### src/rtl/uart_rx_fsm_pkg.sv
// ============================================================================
// uart_rx_fsm_pkg : shared UART RX state encodings and prescale-derived edges
// Revision 1.0
// ============================================================================
`default_nettype none

package uart_rx_fsm_pkg;

  typedef enum logic [2:0] {
    ST_IDLE   = 3'd0,
    ST_START  = 3'd1,
    ST_DATA   = 3'd2,
    ST_PARITY = 3'd3,
    ST_STOP   = 3'd4
  } state_t;

  localparam logic [5:0] PRESCALE_8  = 6'd8;
  localparam logic [5:0] PRESCALE_16 = 6'd16;
  localparam logic [5:0] PRESCALE_32 = 6'd32;

  // Any ratio other than 16 or 32 falls back to 8x oversampling.
  function automatic logic [4:0] last_edge(input logic [5:0] p);
    case (p)
      PRESCALE_16: return 5'd15;
      PRESCALE_32: return 5'd31;
      default:     return 5'd7;
    endcase
  endfunction

  function automatic logic [4:0] sample_edge(input logic [5:0] p);
    case (p)
      PRESCALE_16: return 5'd10;
      PRESCALE_32: return 5'd18;
      default:     return 5'd6;
    endcase
  endfunction

endpackage

`default_nettype wire

### src/rtl/uart_rx_edge_bit_counter.sv
// ============================================================================
// uart_rx_edge_bit_counter : oversample edge counter and bit counter
// Revision 1.0
// ============================================================================
`default_nettype none

module uart_rx_edge_bit_counter (
  input  logic       clk,
  input  logic       rst,
  input  logic       en,
  input  logic       clr,
  input  logic [4:0] last_edge,
  output logic [4:0] edge_cnt,
  output logic [3:0] bit_cnt,
  output logic       bit_end
);

  assign bit_end = (edge_cnt == last_edge);

  always_ff @(posedge clk) begin
    if (rst || clr) begin
      edge_cnt <= 5'd0;
      bit_cnt  <= 4'd0;
    end else if (en) begin
      if (bit_end) begin
        edge_cnt <= 5'd0;
        bit_cnt  <= bit_cnt + 4'd1;
      end else begin
        edge_cnt <= edge_cnt + 5'd1;
      end
    end
  end

endmodule

`default_nettype wire

### src/rtl/uart_rx_fsm.sv
// ============================================================================
// uart_rx_fsm : UART receive frame sequencer driving the RX datapath enables
// Revision 1.0
// ============================================================================
`default_nettype none

module uart_rx_fsm
  import uart_rx_fsm_pkg::*;
#(
  parameter int PRESCALE_WIDTH = 6,
  parameter int DATA_WIDTH     = 8
) (
  input  logic                      CLK,
  input  logic                      RST,
  input  logic                      RX_IN,
  input  logic                      PAR_EN,
  input  logic [PRESCALE_WIDTH-1:0] prescale,
  input  logic                      strt_glitch,
  input  logic                      par_err,
  input  logic                      stp_err,
  output logic [4:0]                edge_cnt,
  output logic [3:0]                bit_cnt,
  output logic                      dat_samp_en,
  output logic                      strt_chk_en,
  output logic                      par_chk_en,
  output logic                      stp_chk_en,
  output logic                      deser_en,
  output logic                      data_valid
);

  localparam logic [3:0] LAST_DATA_BIT = 4'(DATA_WIDTH);

  state_t     state;
  state_t     state_nxt;
  logic [4:0] s_edge;
  logic [4:0] l_edge;
  logic       err;
  logic       bit_end;

  uart_rx_edge_bit_counter u_cnt (
    .clk      (CLK),
    .rst      (RST),
    .en       (state != ST_IDLE),
    .clr      (state_nxt == ST_IDLE),
    .last_edge(l_edge),
    .edge_cnt (edge_cnt),
    .bit_cnt  (bit_cnt),
    .bit_end  (bit_end)
  );

  always_comb begin
    state_nxt = state;
    case (state)
      ST_IDLE:   if (!RX_IN) state_nxt = ST_START;
      ST_START:  if (bit_end) state_nxt = strt_glitch ? ST_IDLE : ST_DATA;
      ST_DATA:   if (bit_end && bit_cnt == LAST_DATA_BIT)
                   state_nxt = PAR_EN ? ST_PARITY : ST_STOP;
      ST_PARITY: if (bit_end) state_nxt = ST_STOP;
      ST_STOP:   if (bit_end) state_nxt = ST_IDLE;
      default:   state_nxt = ST_IDLE;
    endcase
  end

  // Enables are registered from the next state so they line up with the state register.
  always_ff @(posedge CLK) begin
    if (RST) begin
      state       <= ST_IDLE;
      dat_samp_en <= 1'b0;
      strt_chk_en <= 1'b0;
      par_chk_en  <= 1'b0;
      stp_chk_en  <= 1'b0;
      deser_en    <= 1'b0;
      err         <= 1'b0;
      s_edge      <= sample_edge(PRESCALE_8);
      l_edge      <= last_edge(PRESCALE_8);
    end else begin
      state       <= state_nxt;
      dat_samp_en <= (state_nxt != ST_IDLE);
      strt_chk_en <= (state_nxt == ST_START);
      par_chk_en  <= (state_nxt == ST_PARITY);
      stp_chk_en  <= (state_nxt == ST_STOP);
      deser_en    <= (state == ST_DATA) && (edge_cnt == s_edge);
      if (state == ST_IDLE && state_nxt == ST_START) begin
        s_edge <= sample_edge(prescale);
        l_edge <= last_edge(prescale);
        err    <= 1'b0;
      end
      if (state == ST_PARITY && bit_end) err <= par_err;
    end
  end

  // Stop checker result is only settled on the last edge, so validity is decoded there.
  assign data_valid = !RST && (state == ST_STOP) && bit_end && !stp_err && !err;

endmodule

`default_nettype wire
### config.mk
export PLATFORM = asap7
export DESIGN_NAME = uart_rx_fsm
export DESIGN_NICKNAME = d
export VERILOG_FILES = /design/src/rtl/uart_rx_fsm_pkg.sv /design/src/rtl/uart_rx_edge_bit_counter.sv /design/src/rtl/uart_rx_fsm.sv
export SDC_FILE = /design/constraint.sdc
export NUM_CORES = 1
export LEC_CHECK = 0
export BUFFER_PORTS_ARGS = -buffer_cell BUFx4_ASAP7_75t_R
export CAP_MARGIN = 20
export CORE_UTILIZATION = 45
export CORNER = WC
export CTS_BUF_LIST = BUFx8_ASAP7_75t_R
export CTS_CLUSTER_DIAMETER = 40
export DETAILED_ROUTE_END_ITERATION = 16
export PLACE_DENSITY = 0.71
export SLEW_MARGIN = 30
export SYNTH_ARGS = -nofsm -noshare
export SYNTH_HDL_FRONTEND = slang
export SYNTH_SLANG_ARGS = --single-unit
### constraint.sdc
# times in ps, capacitances in fF
create_clock -name CLK -period 1220 [get_ports CLK]
set_clock_uncertainty 15 [all_clocks]
set_input_delay 183 -clock CLK [delete_from_list [all_inputs] [get_ports CLK]]
set_output_delay 183 -clock CLK [all_outputs]
set_load 5 [all_outputs]
==> results_dict.tcl, run 1 <==
set metrics [dict create \
    cts_hold_buffers 0 \
    gp_congestion 0.480 \
    start_util_pct 47.8 \
    clkSlewWorstSetupHoldPaths_ps 23 \
    setup_viol 0 \
    cts.path.max_buffers 2 \
    syn_to_final_growth_pct 17.9 \
    ant_nets 0 \
    post-cts-setup-buffers 0 \
    hpwlAfterDp_um 239 \
    htree_num_levels 1 \
    reg2regPathDepth 5 \
    coreArea_um2 36.6 \
    die_w_um 8.23 \
    finalWirelength_um 296 \
    endpoint_kind "primary output" \
    post_drt_wl_per_cell_um 1.49 \
    grtUsagem2_pct 12.1 \
    final_layout_size_suffix_gt1_share_pct 40.6 \
    maxSlewViolCount 0 \
    finalCriticalPeriod_ps 620 \
    synth_top_cell_by_area "DFFHQNx1" \
    min_to "err" \
    io_buffers 27 \
    die_y_um 8.23 \
    cp_slowest_cell "AND5x1" \
    synthArstFlopShare_pct 0 \
    switchingPower_mw 0.00710 \
    grt_pass1_vias 1213 \
    grt_max_degree 15 \
    arrival_ps 422 \
    drt-m2-wl_um 114 \
    io_pins 28 \
    min_from "err" \
    maxCapViolations 0 \
    critPathKind "in2out" \
    clk_root_buffer_cell "BUFx8" \
    diodes 0 \
    hold_viol 0 \
    synth_area_um2 17.5 \
    layout_worst_path_cycle_share_pct 50.8 \
    vias 1181 \
    use_m4_pct 2.40 \
    track_usage_pct 5.97 \
    p_per_area_mw_per_mm2 1570 \
    wl_m4_um 20 \
    yosys.area.top_type_share_pct 35.0 \
    tns_ps 0 \
    cts_tree "done" \
    cts_resized 0 \
    rows 22 \
    yosys_warnings 1 \
    synth_seq_cells 21 \
    path_common_cell "BUFx4" \
    dp.cells 195 \
    clk_latency_ps 63 \
    power_frac_seq_pct 51.5 \
    crit_chain "BUFx4, INVx1, AND5x1, BUFx4" \
    syn_inst 137 \
    post_drt_via_cell_ratio 5.93 \
    grt_pass1_wl_um 515 \
    internal_power_mw 0.0250 \
    clkPwrFrac_pct 35.7 \
    final_common_cell "BUFx4" \
    r2r_end "par_chk_en" \
    fin_cells 199 \
    cts_sinks 21 \
    outcome "complete, no violations" \
    grtUsagem3_pct 11.9 \
    gr-max-usage-layer "M2" \
    drt_iter0_markers 34 \
    avgSynthCellArea_um2 0.128 \
    yosysSeqAreaShare_pct 35.0 \
    fp.dieArea_um2 67.8 \
    crit_path_max_incr_delay_ps 77 \
    slew-limit-headroom_pct 46.6 \
    tightestPinTransition_ps 171 \
    synth.area.top_cells "DFFHQNx1 (35%), XNOR2x2 (6.4%), INVx1 (6.3%)" \
    hold_ws_ps 81.5 \
    numCtsBuffers 3 \
    critPathRequiredTime_ps 1022 \
    worstHoldPathCells 2 \
    power_frac_comb_pct 12.8 \
    start_kind "primary input" \
    syn_nets 150 \
    synth_flop_cell "DFFHQNx1" \
    r2r_setup_slack_ps 723 \
    ir_drop_mv 0.571 \
    r2r_start "u_cnt.edge_cnt[1]" \
    globalRouteOverflowTotal 0 \
    synth_cell_types 27 \
    drc 0 \
    mostFrequentLayoutCells "BUFx4 (27), INVx1 (26), DFFHQNx1 (21)" \
    final_nets 169 \
    dr_wl_m3_um 144 \
    rsz0062_at_grt "no" \
    power.share.switching_pct 21.9 \
    hold_path_class "reg2reg" \
    p_leak_nw 301 \
    first_pass_iters 3 \
    crit_fanout 13 \
    fmax_mhz 1610 \
]
## state kept, by name, indices dropped and copies added, names as in the netlist
register        cells
u_cnt.edge_cnt      5
u_cnt.bit_cnt       4
s_edge              3
state               2
dat_samp_en         1
deser_en            1
err                 1
l_edge              1
par_chk_en          1
stp_chk_en          1
strt_chk_en         1
## per-stage QoR
stage / utilization [%] / total power [mW] / area, µm² / setup WS (ps)
after floorplan: - / 0.0201 / 17.5 / 631
after global placement: 54.8 / 0.0213 / 20.0 / 603
after detailed placement: 54.8 / 0.0214 / 20.0 / 603
after CTS: 56.4 / 0.0329 / 20.6 / 603
after global routing: 56.4 / 0.0333 / 20.6 / 592
final: 56.4 / 0.0324 / 20.6 / 600
## power groups by stage
stage	Combinational [mW]	Clock, mW	Sequential [mW]
after floorplan	0.00295	0	0.0172
after global placement	0.00411	0	0.0172
after detailed placement	0.00415	0	0.0172
after CTS	0.00416	0.0120	0.0167
after global routing	0.00435	0.0123	0.0167
final	0.00414	0.0116	0.0167
## logic make-up after synthesis
group | synth area share, %
and+or+nand+nor | 21.6
AOI/OAI and AO/OA | 18.6
xor gates and xnor gates | 10.1
buffers and inverters | 14.7
DFF | 35.0
## synth_stat cells, drive strengths merged (3+ instances only)
cell type,instances
AND3,6
AO21,4
OA211,9
XOR2,4
OR5,4
INV,25
BUF,13
OAI21,4
DFFHQN,21
AOI21,4
AND4,3
OR3,9
OA21,4
AND2,5
OR4,3
NAND2,3
XNOR2,7
## how the worst max path moves through the flow
stage          startpoint  slack, ps    endpoint
2_1_floorplan         RST        631  data_valid
3_3_place_gp          RST        603  data_valid
3_5_place_dp          RST        603  data_valid
4_1_cts               RST        603  data_valid
5_1_grt               RST        592  data_valid
6_report              RST        600  data_valid
## area by class of cell
type	count	area (µm²)
Timing Repair Buffer	27	2.76
Clock buffer	3	0.525
Inverter	25	1.09
Fill cell	219	16.0
Sequential cell	21	6.12
Multi-Input combinational cell	78	8.79
Tap cell	44	1.28
Clock inverter	1	0.0437
## worst max-delay path: cells and delay by family
kind          cells  cell delay [ps]
buf+inv           3              158
simple gates      1               77
## routing by layer
metal | up-vias | part of all wire, %
M1 | 495 | -
M2 | 615 | 39
M3 | 53 | 49
M4 | 18 | 6.8
M5 | 0 | 5.4
M6 | 0 | 0
M7 | - | 0
No activity file was read; power rests on OpenSTA's default activity.
==> run 2, diff against run 1 <==
--- a/config.mk
+++ b/config.mk
@@ -5,6 +5,7 @@
 export SDC_FILE = /design/constraint.sdc
 export NUM_CORES = 1
 export LEC_CHECK = 0
+export ABC_AREA = 1
 export BUFFER_PORTS_ARGS = -buffer_cell BUFx4_ASAP7_75t_R
 export CAP_MARGIN = 20
 export CORE_UTILIZATION = 45
@@ -12,7 +13,7 @@
 export CTS_BUF_LIST = BUFx8_ASAP7_75t_R
 export CTS_CLUSTER_DIAMETER = 40
 export DETAILED_ROUTE_END_ITERATION = 16
-export PLACE_DENSITY = 0.71
+export PLACE_DENSITY = 0.7
 export SLEW_MARGIN = 30
 export SYNTH_ARGS = -nofsm -noshare
 export SYNTH_HDL_FRONTEND = slang
==> constraint.sdc (replaced) <==
# times in ps, capacitances in fF
create_clock -name CLK -period 630 [get_ports CLK]
set_clock_uncertainty 15 [all_clocks]
set_input_delay 94.5 -clock CLK [delete_from_list [all_inputs] [get_ports CLK]]
set_output_delay 94.5 -clock CLK [all_outputs]
set_load 5 [all_outputs]
==> results_dict.tcl, run 2 <==
set metrics [dict create \
    syn_nets 160 \
    fin_util_pct 58.3 \
    synth_area_um2 18.5 \
    hold_path_class "in2reg" \
    fp.dieArea_um2 70.7 \
    gp_congestion 0.495 \
    avgSynthCellArea_um2 0.126 \
    drc 0 \
    vias 1252 \
    hpwlAfterDp_um 262 \
    rows 23 \
    p_per_area_mw_per_mm2 2760 \
    finalCriticalPeriod_ps 511 \
    globalRouteOverflowTotal 0 \
    htree_num_levels 1 \
    grt_pass1_wl_um 520 \
    post-cts-setup-buffers 0 \
    die_y_um 8.41 \
    synth_top_cell_by_area "DFFHQNx1" \
    arrival_ps 401 \
    endpoint_kind "primary output" \
    final_nets 191 \
    synth_seq_cells 21 \
    setup_viol 0 \
    maxSlewViolCount 0 \
    final_layout_size_suffix_gt1_share_pct 36.2 \
    regMostFlops "u_cnt.edge_cnt" \
    coreArea_um2 39.6 \
    die_w_um 8.41 \
    outcome "complete, no violations" \
    post_drt_wl_per_cell_um 1.39 \
    crit_family "simple AND/OR/NAND/NOR gates" \
    crit_chain "XOR2x1, NOR3x2, AND5x1, BUFx4" \
    io_buffers 27 \
    tns_ps 0 \
    numCtsBuffers 3 \
    synth.top_cells.by_count "INVx1 (28), DFFHQNx1 (21), AOI21x1 (13)" \
    grt_max_degree 13 \
    yosysSeqAreaShare_pct 33.1 \
    crit_path_max_incr_delay_ps 109 \
    synth_most_common_cell "INVx1" \
    clkSlewWorstSetupHoldPaths_ps 23 \
    syn_inst 147 \
    clk_root_buffer_cell "BUFx8" \
    cts_tree "done" \
    clk_latency_ps 64 \
    post_drt_via_cell_ratio 5.61 \
    drt_iter0_markers 32 \
    cp_slowest_cell "DFFHQNx1" \
    maxCapViolations 0 \
    yosys_warnings 1 \
    ant_nets 0 \
    layout_worst_path_cycle_share_pct 81.1 \
    ir_drop_mv 1.08 \
    track_usage_pct 6.00 \
    critPathKind "reg2out" \
    final_common_cell "INVx1" \
    fmax_mhz 1960 \
    diodes 0 \
    synth_flop_cell "DFFHQNx1" \
    cts_resized 0 \
    crit_fanout 8 \
    rsz0062_at_grt "no" \
    p_leak_nw 324 \
    cts.path.max_buffers 2 \
    hold_viol 0 \
    largest_reg_flops 5 \
    reg.largest.list "u_cnt.edge_cnt (5), u_cnt.bit_cnt (4), s_edge (3)" \
    mostFrequentLayoutCells "INVx1 (28), BUFx4 (27), DFFHQNx1 (21)" \
    tightestPinTransition_ps 211 \
    critPathRequiredTime_ps 521 \
    start_kind "register" \
    cp_num_buf_inv 1 \
    cts_sinks 21 \
    start_util_pct 46.7 \
    first_pass_iters 2 \
    yosys.area.top_type_share_pct 33.1 \
    cts_hold_buffers 0 \
    synthArstFlopShare_pct 0 \
    io_pins 28 \
    grt_pass1_vias 1231 \
    syn_to_final_growth_pct 24.8 \
    synth.area.top_cells "DFFHQNx1 (33%), AOI21x1 (8.2%), XOR2x2 (6.9%)" \
    finalWirelength_um 311 \
    slew-limit-headroom_pct 34.0 \
    synth_cell_types 25 \
    fill_cells 209 \
]
## run 2: cell count changes after synthesis, moves of 4 or more
cell     delta
NAND2x1     +6
OA211x2     -9
OR5x1       -4
INVx2       +4
BUFx2       -5
NOR2x1      +8
XOR2x2      +4
OAI21x1     +4
BUFx6f      -7
AOI21x1     +9
NAND2x2     +4
## run 2: worst paths after layout
kind / startpoint / to / slack, ps / cells after the start
worst max-delay path: u_cnt.edge_cnt[3] / data_valid / 119 / 4
worst min register to register: s_edge[2] / s_edge[2] / 91 / 2
worst min-delay path: RST / l_edge[3] / 35 / 2
worst max register to register: u_cnt.edge_cnt[3] / par_chk_en / 146 / 7
## run 2: power breakdown
group	leakage (nW)	switching [mW]	internal (mW)
Clock	10.6	0.0100	0.0130
Combinational	258	0.00458	0.00344
Sequential	54.7	0.000466	0.0318
Total	324	0.0151	0.0483
## run 2: area by class of cell
type | instances | area (µm²) | area share, %
multi-input combinational | 93 | 10.8 | 46.9
tap | 46 | 1.34 | 5.81
timing repair buffer | 27 | 2.76 | 11.9
clock inverter | 1 | 0.0583 | 0.253
inverter | 32 | 1.46 | 6.32
sequential | 21 | 6.12 | 26.5
clock buffer | 3 | 0.525 | 2.27
## run 2: worst reg2reg max path, delay by kind of cell, from the launching register on
family	cells	stage delay (ps)
flip-flops	1	110
AO/OA/AOI/OAI	2	134
XOR/XNOR	1	63
AND/OR/NAND/NOR	3	127
buffers and inverters	1	32
## run 2: logic make-up (layout without fill, tap and decap cells)
logic type      after synthesis  in the layout  share of synthesized area [%]
simple gates                 48             48                           27.8
buf+inv                      33             63                           8.36
compound gates               32             32                           19.3
flops                        21             21                           33.1
xor+xnor                     13             13                           11.4
## run 2: routing by layer
metal | routed length, µm | track usage [%]
M6 | 0 | 0
M2 | 112 | 11.3
M5 | 19 | 2.84
M4 | 17 | 2.16
M7 | 0 | 0
M3 | 161 | 12.9
## run 2: metrics by stage
| step | area [µm²] | hold WS, ps | total power [mW] | worst slack, ps | instances |
|---|---|---|---|---|---|
| after floorplan | 18.5 | 70.8 | 0.0388 | 205 | 147 |
| after global placement | 22.5 | 89.1 | 0.0416 | 160 | 219 |
| after detailed placement | 22.5 | 91.4 | 0.0418 | 150 | 219 |
| after CTS | 23.1 | 34.5 | 0.0640 | 120 | 223 |
| after global routing | 23.1 | 34.7 | 0.0655 | 110 | 223 |
| final | 23.1 | 34.5 | 0.0637 | 119 | 223 |
